--- src/rtl/svm_load_sequencer_if.sv ---
// Handshake and bus bundle between the SVM load sequencer, the memory
// manager, the weight/data register array and the dot-product engine.
interface svm_load_sequencer_if #(
   parameter int unsigned ADDR_WIDTH = 16
);
   // job control
   logic                  start;
   logic [5:0]            num_dim;
   logic [ADDR_WIDTH-1:0] weight_base;
   logic [ADDR_WIDTH-1:0] data_base;
   logic                  busy;
   logic                  done;
   logic                  err;
   // memory manager read port
   logic                  mem_rd_req;
   logic [ADDR_WIDTH-1:0] mem_rd_addr;
   logic                  mem_rd_gnt;
   // register array control
   logic                  clear_weights_n_data;
   logic                  loading_weights;
   logic                  loading_data;
   logic [5:0]            svm_ctrl_part_num_dim;
   logic                  weights_progd;
   logic                  data_vec_progd;
   // dot-product engine
   logic                  compute_start;
   logic                  compute_done;

   // sequencer side
   modport master (
      input  start, num_dim, weight_base, data_base,
      input  mem_rd_gnt, weights_progd, data_vec_progd, compute_done,
      output busy, done, err,
      output mem_rd_req, mem_rd_addr,
      output clear_weights_n_data, loading_weights, loading_data,
      output svm_ctrl_part_num_dim, compute_start
   );

   // environment side (job source, memory manager, array, engine)
   modport slave (
      output start, num_dim, weight_base, data_base,
      output mem_rd_gnt, weights_progd, data_vec_progd, compute_done,
      input  busy, done, err,
      input  mem_rd_req, mem_rd_addr,
      input  clear_weights_n_data, loading_weights, loading_data,
      input  svm_ctrl_part_num_dim, compute_start
   );
endinterface

--- src/rtl/svm_load_sequencer.sv ---
// SVM load sequencer: clears the register array, fetches num_dim weights
// then num_dim data words through the memory manager, launches the
// dot-product and reports done, or err on a bad dimension or a stuck wait.
module svm_load_sequencer #(
   parameter int unsigned ADDR_WIDTH     = 16,
   parameter int unsigned TIMEOUT_CYCLES = 256
) (
   input logic                 clk,
   input logic                 rst_n,
   svm_load_sequencer_if.master bus
);

   localparam int unsigned DIM_W  = 6;
   localparam int unsigned WAIT_W = $clog2(TIMEOUT_CYCLES) + 1;
   localparam logic [DIM_W-1:0]  MAX_DIM   = DIM_W'(32);
   localparam logic [WAIT_W-1:0] WAIT_LAST = WAIT_W'(TIMEOUT_CYCLES - 1);

   typedef enum logic [2:0] {
      S_IDLE, S_CLEAR, S_REQ_W, S_WAIT_W, S_REQ_D, S_WAIT_D, S_COMPUTE, S_DONE
   } state_t;

   state_t                state_q, state_d;
   logic [DIM_W-1:0]      req_cnt_q, req_cnt_d;
   logic [WAIT_W-1:0]     wait_cnt_q, wait_cnt_d;
   logic [DIM_W-1:0]      num_dim_q, num_dim_d;
   logic [ADDR_WIDTH-1:0] wbase_q, wbase_d;
   logic [ADDR_WIDTH-1:0] dbase_q, dbase_d;

   logic                  busy_q, busy_d;
   logic                  done_q, done_d;
   logic                  err_q, err_d;
   logic                  req_q, req_d;
   logic [ADDR_WIDTH-1:0] addr_q, addr_d;
   logic                  clear_q, clear_d;
   logic                  lw_q, lw_d;
   logic                  ld_q, ld_d;
   logic                  cstart_q, cstart_d;

   logic                  timeout_c;
   logic [DIM_W-1:0]      last_idx_c;

   // Next-state, counters and next values of every registered output
   always_comb begin
      state_d    = state_q;
      req_cnt_d  = req_cnt_q;
      wait_cnt_d = wait_cnt_q;
      num_dim_d  = num_dim_q;
      wbase_d    = wbase_q;
      dbase_d    = dbase_q;
      err_d      = 1'b0;
      clear_d    = 1'b0;
      cstart_d   = 1'b0;
      addr_d     = addr_q;
      timeout_c  = (wait_cnt_q == WAIT_LAST);
      last_idx_c = num_dim_q - DIM_W'(1);

      case (state_q)
         S_IDLE: begin
            if (bus.start) begin
               if ((bus.num_dim != '0) && (bus.num_dim <= MAX_DIM)) begin
                  num_dim_d = bus.num_dim;
                  wbase_d   = bus.weight_base;
                  dbase_d   = bus.data_base;
                  state_d   = S_CLEAR;
               end else begin
                  err_d = 1'b1;
               end
            end
         end
         S_CLEAR: begin
            state_d   = S_REQ_W;
            req_cnt_d = '0;
         end
         S_REQ_W: begin
            if (bus.mem_rd_gnt) begin
               if (req_cnt_q == last_idx_c) begin
                  state_d    = S_WAIT_W;
                  req_cnt_d  = '0;
                  wait_cnt_d = '0;
               end else begin
                  req_cnt_d = req_cnt_q + DIM_W'(1);
               end
            end
         end
         S_WAIT_W: begin
            if (bus.weights_progd) begin
               state_d   = S_REQ_D;
               req_cnt_d = '0;
            end else if (timeout_c) begin
               state_d = S_IDLE;
               err_d   = 1'b1;
               clear_d = 1'b1;
            end else begin
               wait_cnt_d = wait_cnt_q + WAIT_W'(1);
            end
         end
         S_REQ_D: begin
            if (bus.mem_rd_gnt) begin
               if (req_cnt_q == last_idx_c) begin
                  state_d    = S_WAIT_D;
                  req_cnt_d  = '0;
                  wait_cnt_d = '0;
               end else begin
                  req_cnt_d = req_cnt_q + DIM_W'(1);
               end
            end
         end
         S_WAIT_D: begin
            if (bus.data_vec_progd) begin
               state_d    = S_COMPUTE;
               wait_cnt_d = '0;
               cstart_d   = 1'b1;
            end else if (timeout_c) begin
               state_d = S_IDLE;
               err_d   = 1'b1;
               clear_d = 1'b1;
            end else begin
               wait_cnt_d = wait_cnt_q + WAIT_W'(1);
            end
         end
         S_COMPUTE: begin
            if (bus.compute_done) begin
               state_d = S_DONE;
            end else if (timeout_c) begin
               state_d = S_IDLE;
               err_d   = 1'b1;
               clear_d = 1'b1;
            end else begin
               wait_cnt_d = wait_cnt_q + WAIT_W'(1);
            end
         end
         S_DONE: begin
            state_d = S_IDLE;
         end
         default: begin
            state_d = S_IDLE;
         end
      endcase

      if (state_d == S_CLEAR) clear_d = 1'b1;

      // outputs are registered, so they follow the state being entered
      busy_d = (state_d != S_IDLE);
      done_d = (state_d == S_DONE);
      req_d  = (state_d == S_REQ_W) || (state_d == S_REQ_D);
      lw_d   = (state_d == S_REQ_W) || (state_d == S_WAIT_W);
      ld_d   = (state_d == S_REQ_D) || (state_d == S_WAIT_D);
      if (state_d == S_REQ_W) begin
         addr_d = wbase_d + ADDR_WIDTH'(req_cnt_d);
      end else if (state_d == S_REQ_D) begin
         addr_d = dbase_d + ADDR_WIDTH'(req_cnt_d);
      end
   end

   // State, counters, latched job parameters and output registers
   always_ff @(posedge clk) begin
      if (!rst_n) begin
         state_q    <= S_IDLE;
         req_cnt_q  <= '0;
         wait_cnt_q <= '0;
         num_dim_q  <= '0;
         wbase_q    <= '0;
         dbase_q    <= '0;
         busy_q     <= 1'b0;
         done_q     <= 1'b0;
         err_q      <= 1'b0;
         req_q      <= 1'b0;
         addr_q     <= '0;
         clear_q    <= 1'b0;
         lw_q       <= 1'b0;
         ld_q       <= 1'b0;
         cstart_q   <= 1'b0;
      end else begin
         state_q    <= state_d;
         req_cnt_q  <= req_cnt_d;
         wait_cnt_q <= wait_cnt_d;
         num_dim_q  <= num_dim_d;
         wbase_q    <= wbase_d;
         dbase_q    <= dbase_d;
         busy_q     <= busy_d;
         done_q     <= done_d;
         err_q      <= err_d;
         req_q      <= req_d;
         addr_q     <= addr_d;
         clear_q    <= clear_d;
         lw_q       <= lw_d;
         ld_q       <= ld_d;
         cstart_q   <= cstart_d;
      end
   end

   assign bus.busy                  = busy_q;
   assign bus.done                  = done_q;
   assign bus.err                   = err_q;
   assign bus.mem_rd_req            = req_q;
   assign bus.mem_rd_addr           = addr_q;
   assign bus.clear_weights_n_data  = clear_q;
   assign bus.loading_weights       = lw_q;
   assign bus.loading_data          = ld_q;
   assign bus.svm_ctrl_part_num_dim = num_dim_q;
   assign bus.compute_start         = cstart_q;

endmodule
--- src/flat_wrapper.sv ---
// flat-port wrapper written by rule: the top's interface ports become plain ports
module svm_load_sequencer_flat 
#(
   parameter int unsigned ADDR_WIDTH     = 16,
   parameter int unsigned TIMEOUT_CYCLES = 256
)
  (clk, rst_n, bus_start, bus_num_dim, bus_weight_base, bus_data_base, bus_mem_rd_gnt, bus_weights_progd, bus_data_vec_progd, bus_compute_done, bus_busy, bus_done, bus_err, bus_mem_rd_req, bus_mem_rd_addr, bus_clear_weights_n_data, bus_loading_weights, bus_loading_data, bus_svm_ctrl_part_num_dim, bus_compute_start);
  svm_load_sequencer_if #(.ADDR_WIDTH(ADDR_WIDTH)) bus_i ();
  input logic clk;
  input logic rst_n;
  input wire logic [$bits(bus_i.start)-1:0] bus_start;
  input wire logic [$bits(bus_i.num_dim)-1:0] bus_num_dim;
  input wire logic [$bits(bus_i.weight_base)-1:0] bus_weight_base;
  input wire logic [$bits(bus_i.data_base)-1:0] bus_data_base;
  input wire logic [$bits(bus_i.mem_rd_gnt)-1:0] bus_mem_rd_gnt;
  input wire logic [$bits(bus_i.weights_progd)-1:0] bus_weights_progd;
  input wire logic [$bits(bus_i.data_vec_progd)-1:0] bus_data_vec_progd;
  input wire logic [$bits(bus_i.compute_done)-1:0] bus_compute_done;
  output wire logic [$bits(bus_i.busy)-1:0] bus_busy;
  output wire logic [$bits(bus_i.done)-1:0] bus_done;
  output wire logic [$bits(bus_i.err)-1:0] bus_err;
  output wire logic [$bits(bus_i.mem_rd_req)-1:0] bus_mem_rd_req;
  output wire logic [$bits(bus_i.mem_rd_addr)-1:0] bus_mem_rd_addr;
  output wire logic [$bits(bus_i.clear_weights_n_data)-1:0] bus_clear_weights_n_data;
  output wire logic [$bits(bus_i.loading_weights)-1:0] bus_loading_weights;
  output wire logic [$bits(bus_i.loading_data)-1:0] bus_loading_data;
  output wire logic [$bits(bus_i.svm_ctrl_part_num_dim)-1:0] bus_svm_ctrl_part_num_dim;
  output wire logic [$bits(bus_i.compute_start)-1:0] bus_compute_start;
  assign bus_i.start = bus_start;
  assign bus_i.num_dim = bus_num_dim;
  assign bus_i.weight_base = bus_weight_base;
  assign bus_i.data_base = bus_data_base;
  assign bus_i.mem_rd_gnt = bus_mem_rd_gnt;
  assign bus_i.weights_progd = bus_weights_progd;
  assign bus_i.data_vec_progd = bus_data_vec_progd;
  assign bus_i.compute_done = bus_compute_done;
  assign bus_busy = bus_i.busy;
  assign bus_done = bus_i.done;
  assign bus_err = bus_i.err;
  assign bus_mem_rd_req = bus_i.mem_rd_req;
  assign bus_mem_rd_addr = bus_i.mem_rd_addr;
  assign bus_clear_weights_n_data = bus_i.clear_weights_n_data;
  assign bus_loading_weights = bus_i.loading_weights;
  assign bus_loading_data = bus_i.loading_data;
  assign bus_svm_ctrl_part_num_dim = bus_i.svm_ctrl_part_num_dim;
  assign bus_compute_start = bus_i.compute_start;
  svm_load_sequencer #(.ADDR_WIDTH(ADDR_WIDTH), .TIMEOUT_CYCLES(TIMEOUT_CYCLES)) u_core (.clk(clk), .rst_n(rst_n), .bus(bus_i));
endmodule
--- config.mk ---
export PLATFORM = ihp-sg13g2
export DESIGN_NAME = svm_load_sequencer_flat
export DESIGN_NICKNAME = d
export VERILOG_FILES = /design/src/rtl/svm_load_sequencer_if.sv /design/src/rtl/svm_load_sequencer.sv /design/src/flat_wrapper.sv
export SDC_FILE = /design/constraint.sdc
export NUM_CORES = 1
export LEC_CHECK = 0
export ABC_CLOCK_PERIOD_IN_PS = 5700
export BUFFER_PORTS_ARGS = -buffer_cell sg13g2_buf_2
export CAP_MARGIN = 20
export CORE_ASPECT_RATIO = 2
export CORE_MARGIN = 20
export CORE_UTILIZATION = 40
export DETAILED_ROUTE_END_ITERATION = 10
export PLACE_DENSITY = 0.59
export REMOVE_ABC_BUFFERS = 1
export SYNTH_ARGS = -nofsm -noshare
export SYNTH_HDL_FRONTEND = slang
export SYNTH_SLANG_ARGS = --single-unit
--- constraint.sdc ---
create_clock -name clk -period 5.7 [get_ports clk]
set_input_delay 0.57 -clock clk [delete_from_list [all_inputs] [get_ports clk]]
set_output_delay 0.57 -clock clk [all_outputs]
set_load 0.02 [all_outputs]
Yosys cells after proc, flatten, opt, wreduce, memory -nomap -nowiden
Cells that the tools add are included.
Storage, ports and cells
  output and inout bits: 30
  logic and storage cells: 93
  input bits: 45
  latch bits: 0
  RAM bits: 0
  memories: 0
  register bits: 80
  memory bits (read-only): 0
Operators by class
  equal/unequal tests: 19
  div/mod/pow operators: 0
  reductions and logical operators: 13
  $add $sub $neg: 5
  multiply operators: 0
  shift operators: 0
  bitwise logic cells: 0
  muxes and demuxes: 40
  magnitude comparators: 1
Operators by type and width (number)
  $mux W16: 8
  $mux W9: 6
  $pmux W9 S4: 1
  $add A16 B6 Y16: 2
  $mux W3: 10
  $pmux W3 S8: 1
  $eq A3 B3 Y1 const B: 7
  $mux W6: 3
  $pmux W6 S3: 1
  $eq A3 B2 Y1 const B: 4
  $add A9 B1 Y9 const B: 1
  $eq A9 B8 Y1 const B: 1
  $mux W1: 8
  $add A6 B1 Y6 const B: 1
  $eq A3 B1 Y1 const B: 2
  $eq A6 B6 Y1: 1
  $le A6 B6 Y1 const B: 1
  $reduce_bool A6 Y1: 1
  $sub A6 B1 Y6 const B: 1
  $reduce_and A5 Y1: 1
  $ne A2 B1 Y1 const B: 2
  $ne A2 B2 Y1 const B: 2
  $pmux W1 S4: 1
  $reduce_bool A4 Y1: 1
  9 further kinds: 11

Longest topological paths before layout
Gate-level depths: netlist of run 1.
  depth in word-level cells: 8
  gate-level depth with buffers: 19
  mapped depth without buffers: 12

Worst setup path after synthesis of run 1
No wires, ideal clock.
  path type: input to register
  from: in bus_num_dim[0]
  to: reg u_core.addr_q[11], in the netlist u_core.bus.mem_rd_addr[11]
  setup slack: 3.114 ns
  required time: 5.573 ns
  setup time: 0.127 ns
  buffers on the path: 4
  data arrival time: 2.458 ns
  stages on the path: 15
  path through: nor4_1 a21oi_1 nor3_1 buf_8 mux2_1 mux2_1 xnor2_1 or3_1 buf_4 a21o_1 buf_8 a22oi_1 buf_4 nand3_1 o21ai_1
Between the ends
  longest elaborated chain between the ends: 8
  elaborated cells between the ends (all ways): 19
  classes of those cells: add/sub: 2; order compare: 1; eq/ne: 2; mux: 11; reduce/logical: 3
RTL lines
  start, declared: line flat_wrapper.sv:12  | input wire logic [$bits(bus_i.num_dim)-1:0] bus_num_dim;
  $le A6 B6 Y1 / $reduce_bool A6 Y1 (equally long branches): line svm_load_sequencer.sv:60  | if ((bus.num_dim != '0) && (bus.num_dim <= MAX_DIM)) begin
  $logic_and A1 B1 Y1 (*): line svm_load_sequencer.sv:60
  $mux W16: line svm_load_sequencer.sv:60
  $mux W16: line svm_load_sequencer.sv:59  | if (bus.start) begin
  $mux W16: line svm_load_sequencer.sv:57  | case (state_q)
  $add A16 B6 Y16: line svm_load_sequencer.sv:151  | addr_d = dbase_d + ADDR_WIDTH'(req_cnt_d);
  $mux W16: line svm_load_sequencer.sv:150  | end else if (state_d == S_REQ_D) begin
  $mux W16: line svm_load_sequencer.sv:148  | if (state_d == S_REQ_W) begin
  end signal, assigned: line svm_load_sequencer.sv:184  | addr_q <= addr_d;
  end, declared: line svm_load_sequencer.sv:33  | logic [ADDR_WIDTH-1:0] addr_q, addr_d;
Every way passes the cells marked *; elsewhere a longest branch is shown, timed or not. The select of a mux whose other input is x is not followed.
A chain may end at the register's enable or synchronous reset.

Final worst setup path of run 1
  from: reg u_core.state_q[0]
  to: reg u_core.addr_q[11], in the netlist u_core.bus.mem_rd_addr[11]
Between the ends
  longest elaborated chain between the ends: 6
  elaborated cells between the ends (all ways): 30
  classes of those cells: add/sub: 2; eq/ne: 9; mux: 16; reduce/logical: 3
RTL lines
  start, declared: line svm_load_sequencer.sv:22  | state_t state_q, state_d;
  start signal, assigned: line svm_load_sequencer.sv:174  | state_q <= state_d;
  $eq A3 B2 Y1 / $eq A3 B3 Y1 (equally long branches): line svm_load_sequencer.sv:57
  $reduce_or A2 Y1 (no line)
  $pmux W6 S3: line svm_load_sequencer.sv:57
  $add A16 B6 Y16: line svm_load_sequencer.sv:151
  $mux W16: line svm_load_sequencer.sv:150
  $mux W16: line svm_load_sequencer.sv:148
Several ways; a longest one is shown, not always the timed one. The select of a mux whose other input is x is not followed.

==> results of run 1 <==
-- area by class of cell --
cell class | count | area (um2) | share of cell area
flip-flops and latches | 80 | 3920 | 0.371
tie cells | 80 | 581 | 0.0550
repair buffers | 108 | 918 | 0.0869
clock buffers | 17 | 749 | 0.0709
multi-input cells | 435 | 4300 | 0.407
inverters | 17 | 94.3 | 0.00893
-- worst max-delay path by stage --
stage	to	slack (ns)
after floorplan	u_core.bus.mem_rd_addr[9]	1.67
after global placement	u_core.bus.mem_rd_addr[11]	2.43
after detailed placement	u_core.bus.mem_rd_addr[11]	2.34
after CTS	u_core.bus.mem_rd_addr[11]	2.61
after global routing	u_core.bus.mem_rd_addr[11]	2.30
final	u_core.bus.mem_rd_addr[11]	2.60
-- worst max-delay path, stage by stage (launching register included) --
cell and delay [ns]:
dfrbpq_1 0.23, nor2_1 0.16, nand3_1 0.25, nor3_1 0.31, buf_1 0.19, buf_1 0.18
buf_1 0.17, buf_1 0.20, mux2_1 0.21, mux2_1 0.16, xor2_1 0.14, nand2_1 0.10
a21o_1 0.20, a22oi_1 0.23, nand3_1 0.13, o21ai_1 0.10
-- through the flow --
step	util	hold slack (ns)	cell area, um2
floorplan	-	0.255	8900
global placement	0.462	0.273	9810
detailed placement	0.462	0.273	9810
CTS	0.497	0.280	10600
global route	0.497	0.306	10600
finish	0.497	0.278	10600
-- sequential cells by signal (all words and copies together) (netlist names), 3 cells and up --
register and count:
u_core.bus.svm_ctrl_part_num_dim 6, u_core.state_q 3, u_core.wbase_q 16, u_core.wait_cnt_q 9
u_core.req_cnt_q 6, u_core.dbase_q 16, u_core.bus.mem_rd_addr 16
-- Yosys cell counts, types with 11 or more instances --
cell,n
nand2_1,87
dfrbpq_1,80
a21oi_1,71
o21ai_1,39
nor2_1,34
buf_1,31
and2_1,25
mux2_1,23
nand3_1,22
nor3_1,17
inv_1,16
nor2b_1,16
a221oi_1,11
-- routing by layer --
metal / share of wire / GRT usage / vias up
Metal5: 0.00058 / 0 / -
Metal4: 0.054 / 0.00323 / 6
Metal3: 0.37 / 0.0948 / 150
Metal2: 0.57 / 0.217 / 1929
Metal1: - / - / 2294
-- kinds of logic after synthesis --
| kind of cell | Yosys count | synth area share |
|---|---|---|
| compound gates | 142 | 0.161 |
| xor+xnor | 19 | 0.0314 |
| buf+inv | 60 | 0.0622 |
| flops | 80 | 0.447 |
| mux | 23 | 0.0476 |
| other cells | 1 | 0.000827 |
| simple gates | 251 | 0.251 |
-- power groups by stage --
stage / registers (uW) / clock network (uW) / logic (uW)
finish: 802 / 604 / 143
global route: 804 / 634 / 159
CTS: 802 / 614 / 144
detailed placement: 809 / 0 / 143
global placement: 808 / 0 / 141
floorplan: 814 / 0 / 82.2
==> summary.txt, run 1 <==
Site Rows -> 54
FF-to-FF path depth -> 15
Pwr Density -> 147 nW/um2
drt drc -> 0
Die H -> 249 um
initial core utilization -> 0.413
Hold-fix buffers, CTS -> 0
Final WS setup -> 2.60 ns
crit end category -> flip-flop
fmax -> 323 MHz
outcome -> finished, violations left
largest net degree at the start of global routing -> 17
clock latency on the worst-skew pair -> 0.30 ns
Num CTS Buffers -> 17
dpl cells -> 720
Metal3 wire length -> 7.08 mm
sequential share of power -> 0.518
Post-Synthesis Cell Area -> 8770 um2
IO Pins -> 75
total grt overflow -> 0
Final Skew -> 0.00687 ns
wire per inst -> 25.8 um
area growth from synthesis to layout -> 20.4%
DRT iter0 DRCs -> 272
CTS tree -> built
maxcap violations -> 0
largest fanout on the critical path -> 8
Syn. warnings -> 1
GRT Total Usage -> 0.0745
setup violators final -> 0
Post-DRT Antenna Nets -> 0
Die Width -> 145 um
Critical Path AT -> 3.27 ns
Worst Path Required -> 5.87 ns
Least-Margin Pin Slew -> 0.532 ns
cells resized by post-CTS repair -> 0
Clock Path Buffers -> 2
P_sw -> 281 uW
Setup Buffers After CTS -> 0
Hold EP -> u_core.wait_cnt_q[4]
DP HPWL -> 15.6 mm
RePlAce Congestion -> 0.523
cell taking the most area after synthesis -> dfrbpq_1
Core Region -> 21,300 um2
min-delay src -> u_core.wait_cnt_q[4]
top-area cell type share of the netlist area -> 0.447
Root Buffer -> buf_8
Metal4 wire length -> 1.02 mm
Vias/cell -> 5.94
failing checks -> fanout limit
Final Power -> 1550 uW
Final period util -> 0.544
sequential cell area fraction in the yosys report -> 0.447
die area -> 36,100 um2
synthesis-stage register bit count -> 80
Internal Power -> 1270 uW
worst hold stages -> 2
first-pass GRT wire length -> 29.5 mm
n_diodes -> 0
commonest cells after routing, fill and taps aside -> nand2_1 (87), dfrbpq_1 (80), tiehi (80), buf_2 (74), a21oi_1 (71)
Clk pin slew, worst setup/hold paths -> 0.03 ns
RSZ-0062 raised after global routing -> false
Slew Viols, Final -> 0
Hold Violations, Final -> 0
router iterations before antenna repair -> 4
commonest non-fill, non-tap cell in the layout -> nand2_1
R2R Setup Slk -> 2.60 ns
setup_tns -> 0 ns
type of origin of the critical path -> flip-flop
Clk pwr share -> 0.390
critical path class -> reg -> reg
Distinct cells, synth -> 36
Worst Setup SP -> u_core.state_q[0]
Tapcells -> 0
clock sinks -> 80
Metal2 wire length -> 10.9 mm
number of global-route vias before repair -> 4,278
Gate Count Post-Synth -> 576
min-delay worst type -> reg -> reg
worst r2r src -> u_core.state_q[0]
port buffer count -> 74
share of cells above drive strength 1 -> 0.136
Leakage -> 0.707 uW
initial antenna violation count -> 0
final wirelength -> 19.0 mm
Non-Filler Instances -> 737
worst vdd ir -> 2330 uV
Comb pwr share -> 0.092
Clock H-tree levels -> 4
via count -> 4,379
dpl ws -> 2.34 ns
Synth area leaders -> dfrbpq_1 (45%), a21oi_1 (7.3%), nand2_1 (7.2%)
worst r2r dst -> u_core.bus.mem_rd_addr[11]
fillers -> 1,319
worst rel slew slack -> 0.788
fin crit period -> 3.10 ns
max-fanout violation count -> 1
Sw Share -> 0.181
Avg Cell Area, Syn -> 15.2 um2
Nets -> 784
Synth Flop Type -> dfrbpq_1
(Power assumes the default switching activity.)
==> run 2: changes to the inputs <==
--- a/config.mk
+++ b/config.mk
@@ -5,7 +5,8 @@
 export SDC_FILE = /design/constraint.sdc
 export NUM_CORES = 1
 export LEC_CHECK = 0
-export ABC_CLOCK_PERIOD_IN_PS = 5700
+export ABC_AREA = 1
+export ABC_CLOCK_PERIOD_IN_PS = 3000
 export BUFFER_PORTS_ARGS = -buffer_cell sg13g2_buf_2
 export CAP_MARGIN = 20
 export CORE_ASPECT_RATIO = 2
==> constraint.sdc (replaced) <==
create_clock -name clk -period 3 [get_ports clk]
set_input_delay 0.3 -clock clk [delete_from_list [all_inputs] [get_ports clk]]
set_output_delay 0.3 -clock clk [all_outputs]
set_load 0.02 [all_outputs]
==> run 2 against run 1 <==
Effect of this change:
- the flow still finishes with violations (fanout limit)
- worst hold slack lost 0.087 ns
- first-iteration DRC count shrank 24%
- sequential share of layout area grew 1.0 points
- count of clock-buffer cells in the layout is the same
- clock power grew 89%
- die area shrank 7.8%
- critical endpoint is now u_core.bus.mem_rd_addr[15]
- sequential power grew 96%
- global-route usage shrank 0.40 points
- final area shrank 2.6%
- highest routed layer is now Metal4
==> summary.txt, run 2 <==
setup violators final -> 0
Site Rows -> 51
Clk pin slew, worst setup/hold paths -> 0.03 ns
Synth Flop Type -> dfrbpq_1
area growth from synthesis to layout -> 30.2%
cell taking the most area after synthesis -> dfrbpq_1
Clock Path Buffers -> 2
Syn. warnings -> 1
Final Power -> 3050 uW
clock sinks -> 80
Hold Violations, Final -> 0
Num CTS Buffers -> 17
maxcap violations -> 0
Tapcells -> 0
wire per inst -> 22.3 um
via count -> 4,030
Avg Cell Area, Syn -> 14.7 um2
Non-Filler Instances -> 757
Final Skew -> 0.00763 ns
first-pass GRT wire length -> 25.8 mm
RePlAce Congestion -> 0.513
most frequent CP cell -> nand2_2
Die H -> 239 um
GRT Total Usage -> 0.0705
type of origin of the critical path -> flip-flop
synthesis-stage register bit count -> 80
router iterations before antenna repair -> 4
min-delay worst type -> in -> reg
Worst Setup SP -> u_core.wait_cnt_q[0]
Clock H-tree levels -> 4
worst r2r src -> u_core.wait_cnt_q[0]
sequential cell area fraction in the yosys report -> 0.496
Die Width -> 139 um
Least-Margin Pin Slew -> 0.329 ns
Final period util -> 0.981
Post-synth top cells -> dfrbpq_1 (80), o21ai_1 (75), nor2_1 (70)
Leakage -> 0.600 uW
number of global-route vias before repair -> 3,892
n_diodes -> 0
outcome -> finished, violations left
Vias/cell -> 5.32
max-fanout violation count -> 1
largest fanout on the critical path -> 6
crit end category -> flip-flop
min-delay src -> bus_num_dim[3]
worst hold stages -> 3
fmax -> 340 MHz
FF-to-FF path depth -> 29
clock latency on the worst-skew pair -> 0.30 ns
commonest cells after routing, fill and taps aside -> tiehi (80), dfrbpq_1 (77), buf_2 (76), o21ai_1 (75), buf_1 (72)
Post-DRT Antenna Nets -> 0
Slew Viols, Final -> 0
fin crit period -> 2.94 ns
Root Buffer -> buf_8
dpl cells -> 710
initial antenna violation count -> 0
commonest non-fill, non-tap cell in the layout -> tiehi
top-area cell type share of the netlist area -> 0.496
critical path's slowest cell -> dfrbpq_2
total grt overflow -> 0
Core Region -> 19,100 um2
Critical Path AT -> 3.12 ns
Hold-fix buffers, CTS -> 0
RSZ-0062 raised after global routing -> true
IO Pins -> 75
worst rel slew slack -> 0.869
Hold Slack -> 0.192 ns
largest net degree at the start of global routing -> 17
R2R Setup Slk -> 0.06 ns
top-count cell post-synth -> dfrbpq_1
share of cells above drive strength 1 -> 0.161
final core utilization -> 0.540
initial core utilization -> 0.415
CTS tree -> built
DRT iter0 DRCs -> 207
setup_tns -> 0 ns
Worst Path Required -> 3.18 ns
die area -> 33,300 um2
DP HPWL -> 13.6 mm
final wirelength -> 16.8 mm
Pwr Density -> 297 nW/um2
drt drc -> 0
worst r2r dst -> u_core.bus.mem_rd_addr[15]
Gate Count Post-Synth -> 536
Synth area leaders -> dfrbpq_1 (50%), o21ai_1 (8.6%), nor2_1 (6.4%)
failing checks -> fanout limit
critical path class -> reg -> reg
CP endpoint -> u_core.bus.mem_rd_addr[15]
worst vdd ir -> 4120 uV
Distinct cells, synth -> 29
port buffer count -> 74
Nets -> 804
CP max stage delay -> 0.21 ns
Post-Synthesis Cell Area -> 7900 um2
run 2: cell count changes in the layout (fill, tap and decap cells not counted), sizes merged, moves of 23 or more:
cell,delta
a21oi,-23
inv,+38
nor2,+39
nand2b,+40
o21ai,+36
nand2,-36
buf,+41
run 2: what timing repair did:
| item | in CTS | in global routing |
|---|---|---|
| setup endpoints to repair | 0 | 5 |
| setup buffers | 0 | 30 |
| resized for setup | 0 | 7 |
run 2: how the worst min path moves through the flow:
stage	end	slack, ns
after floorplan	u_core.wait_cnt_q[2]	0.27
after global placement	u_core.wait_cnt_q[7]	0.29
after detailed placement	u_core.wait_cnt_q[5]	0.30
after CTS	u_core.bus.svm_ctrl_part_num_dim[3]	0.17
after global routing	u_core.bus.svm_ctrl_part_num_dim[3]	0.19
final	u_core.bus.svm_ctrl_part_num_dim[3]	0.19
run 2: final cells by class:
class / instances / area, um2
clock buffers: 17 / 749
fillers: 1125 / 8770
inverters: 55 / 299
multi-input cells: 376 / 3510
flip-flops and latches: 80 / 3920
tie cells: 80 / 581
repair buffers: 149 / 1230
run 2: per-stage QoR:
stage,worst slack [ns],area [um2]
2_1_floorplan,-0.972,8290
3_3_place_gp,0.0378,9300
3_5_place_dp,0.0206,9300
4_1_cts,0.0490,10000
5_1_grt,-0.234,10300
6_report,0.0580,10300
run 2: routing by layer:
| metal | global-route usage | up-vias | routed length, um |
|---|---|---|---|
| Metal3 | 0.0918 | 102 | 6170 |
| Metal5 | 0 | - | 0 |
| Metal4 | 0 | 0 | 445 |
| Metal2 | 0.204 | 1764 | 10200 |
| Metal1 | - | 2164 | - |
run 2: power by group:
group	internal [uW]	switching [uW]
combinational	140	208
sequential	1540	23.2
clock	797	341
run 2: worst max-delay path: cells and delay by family, from the launching register on:
family / cells / cell delay, ns
AND/OR/NAND/NOR: 27 / 2.36
flip-flops: 1 / 0.21
AO/OA/AOI/OAI: 1 / 0.17
buffers and inverters: 1 / 0.11
run 2: kinds of logic after synthesis:
family | count (synthesis) | share of synthesized area
muxes | 7 | 0.0161
DFF | 80 | 0.496
other | 1 | 0.000918
xor gates and xnor gates | 24 | 0.0441
and+or+nand+nor | 215 | 0.231
buffers and inverters | 79 | 0.0611
AOI/OAI and AO/OA | 130 | 0.151
==> run 3: changes to the inputs <==
--- a/config.mk
+++ b/config.mk
@@ -13,8 +13,9 @@
 export CORE_MARGIN = 20
 export CORE_UTILIZATION = 40
 export DETAILED_ROUTE_END_ITERATION = 10
-export PLACE_DENSITY = 0.59
+export PLACE_DENSITY = 0.63
 export REMOVE_ABC_BUFFERS = 1
+export SLEW_MARGIN = 20
 export SYNTH_ARGS = -nofsm -noshare
 export SYNTH_HDL_FRONTEND = slang
 export SYNTH_SLANG_ARGS = --single-unit
==> run 3 against run 2 <==
Effect of this change:
- the flow still finishes with violations (fanout limit)
- critical endpoint unchanged
- clock power is essentially flat
- flip-flop and latch count stayed put
- non-clock buffer count decreased by 5
- largest power group unchanged
- count of clock-buffer cells in the layout unchanged
==> summary.txt, run 3 (synthesis gave the netlist of run 2 again) <==
router iterations before antenna repair -> 4
n_diodes -> 0
Hold Violations, Final -> 0
Clock H-tree levels -> 4
min-delay worst type -> in -> reg
Leakage -> 0.599 uW
fin crit period -> 2.96 ns
Pwr Density -> 299 nW/um2
Site Rows -> 51
worst rel slew slack -> 0.888
commonest cells after routing, fill and taps aside -> tiehi (80), buf_2 (79), dfrbpq_1 (77), o21ai_1 (75), nor2_1 (68)
setup violators final -> 0
Critical Path AT -> 3.15 ns
largest net degree at the start of global routing -> 17
clock sinks -> 80
design area -> 10,200 um2
Final Skew -> 0.0159 ns
Die Width -> 139 um
Comb pwr share -> 0.116
Die H -> 239 um
share of cells above drive strength 1 -> 0.165
RePlAce Congestion -> 0.524
outcome -> finished, violations left
Final Power -> 3060 uW
worst vdd ir -> 8230 uV
Clk pin slew, worst setup/hold paths -> 0.03 ns
type of origin of the critical path -> flip-flop
wire per inst -> 21.9 um
Clk pwr share -> 0.372
critical path class -> reg -> reg
area growth from synthesis to layout -> 29.6%
Post-DRT Antenna Nets -> 0
fmax -> 338 MHz
RSZ-0062 raised after global routing -> true
port buffer count -> 74
final wirelength -> 16.5 mm
initial core utilization -> 0.415
Internal Power -> 2480 uW
P_sw -> 576 uW
Sw Share -> 0.188
DP HPWL -> 13.4 mm
sequential share of power -> 0.512
failing checks -> fanout limit
Root Buffer -> buf_8
IO Pins -> 75
Core Region -> 19,100 um2
fillers -> 1,135
CTS tree -> built
Num CTS Buffers -> 17
Final period util -> 0.986
die area -> 33,300 um2
clock latency on the worst-skew pair -> 0.30 ns
Vias/cell -> 5.22
number of global-route vias before repair -> 3,865
drt drc -> 0
Nets -> 799
max-fanout violation count -> 1
total grt overflow -> 0
Least-Margin Pin Slew -> 0.281 ns
initial antenna violation count -> 0
via count -> 3,929
commonest non-fill, non-tap cell in the layout -> tiehi
Worst Path Required -> 3.19 ns
Tapcells -> 0
largest fanout on the critical path -> 4
Post-DP Area -> 9330 um2
Hold-fix buffers, CTS -> 0
Slew Viols, Final -> 0
maxcap violations -> 0
GRT Total Usage -> 0.0680
Clock Path Buffers -> 2
first-pass GRT wire length -> 24.9 mm
crit end category -> flip-flop
DRT iter0 DRCs -> 186
[run 3: changes by cell type in the layout (fill, tap and decap cells not counted)]
| cell | previous run | this run |
|---|---|---|
| buf_4 | 1 | 0 |
| nor3_1 | 7 | 8 |
| inv_2 | 0 | 1 |
| buf_1 | 72 | 65 |
| buf_2 | 76 | 79 |
| inv_1 | 55 | 54 |
| nor3_2 | 4 | 3 |
[run 3: through the flow]
| stage | setup WS (ns) | hold WS, ns | utilization | instances | setup TNS, ns |
|---|---|---|---|---|---|
| 2_1_floorplan | -0.972 | 0.274 | - | 591 | -8.20 |
| 3_5_place_dp | 0.0390 | 0.294 | 0.489 | 715 | 0 |
| 6_report | 0.0407 | 0.194 | 0.537 | 752 | 0 |
| 5_1_grt | -0.148 | 0.155 | 0.537 | 752 | -0.350 |
| 3_3_place_gp | 0.117 | 0.291 | 0.489 | 715 | 0 |
| 4_1_cts | 0.0812 | 0.168 | 0.529 | 732 | 0 |
[run 3: layout make-up]
cell class	instances	area (um2)	share of cell area
Clock buffer	17	749	0.0731
Inverter	55	301	0.0294
Multi-Input combinational cell	376	3500	0.342
Sequential cell	80	3920	0.383
Tie cell	80	581	0.0567
Timing Repair Buffer	144	1190	0.116
[run 3: power by group through the flow]
stage	Combinational [uW]	Sequential [uW]	Clock (uW)
2_1_floorplan	205	1590	0
3_3_place_gp	337	1580	0
3_5_place_dp	344	1580	0
4_1_cts	346	1570	1160
5_1_grt	397	1570	1200
6_report	354	1570	1140
[run 3: timing repair]
item,CTS,global route
setup endpoints to repair,0,5
setup buffers,0,20
resized for setup,0,9
[run 3: final timing paths]
path / start / endpoint / slack, ns / cells past startpoint
setup / recovery: u_core.wait_cnt_q[1] / u_core.bus.mem_rd_addr[15] / 0.04 / 27
hold / removal: bus_num_dim[3] / u_core.bus.svm_ctrl_part_num_dim[3] / 0.19 / 3
setup reg to reg: u_core.wait_cnt_q[1] / u_core.bus.mem_rd_addr[15] / 0.04 / 27
hold reg to reg: u_core.bus.mem_rd_addr[3] / u_core.bus.mem_rd_addr[3] / 0.30 / 2
[run 3: routing by layer]
| layer | GRT usage | share of wire | routed length [um] |
|---|---|---|---|
| Metal2 | 0.193 | 0.60 | 9910 |
| Metal3 | 0.0902 | 0.37 | 6080 |
| Metal4 | 0.00193 | 0.029 | 470 |
| Metal5 | 0 | 0.000061 | 1 |
[run 3: critical path, cell delays in order, from the launching register on]
cell	delay [ns]
dfrbpq_2	0.20
nand3_1	0.13
nor2_2	0.11
nand3_1	0.12
nor2_2	0.11
nand2_2	0.07
nor2_2	0.12
nor3_2	0.07
nor2_1	0.06
nand3_1	0.16
buf_2	0.14
buf_2	0.09
o21ai_1	0.16
xnor2_1	0.16
nand2_2	0.09
nand2_2	0.04
nand2_2	0.05
nand2_2	0.04
nand2_2	0.05
nand2_2	0.05
nand3_1	0.11
nor3_2	0.12
nand3_1	0.14
nor3_2	0.18
nand2_1	0.09
nand2b_1	0.05
nor2b_2	0.11
nor2b_2	0.03
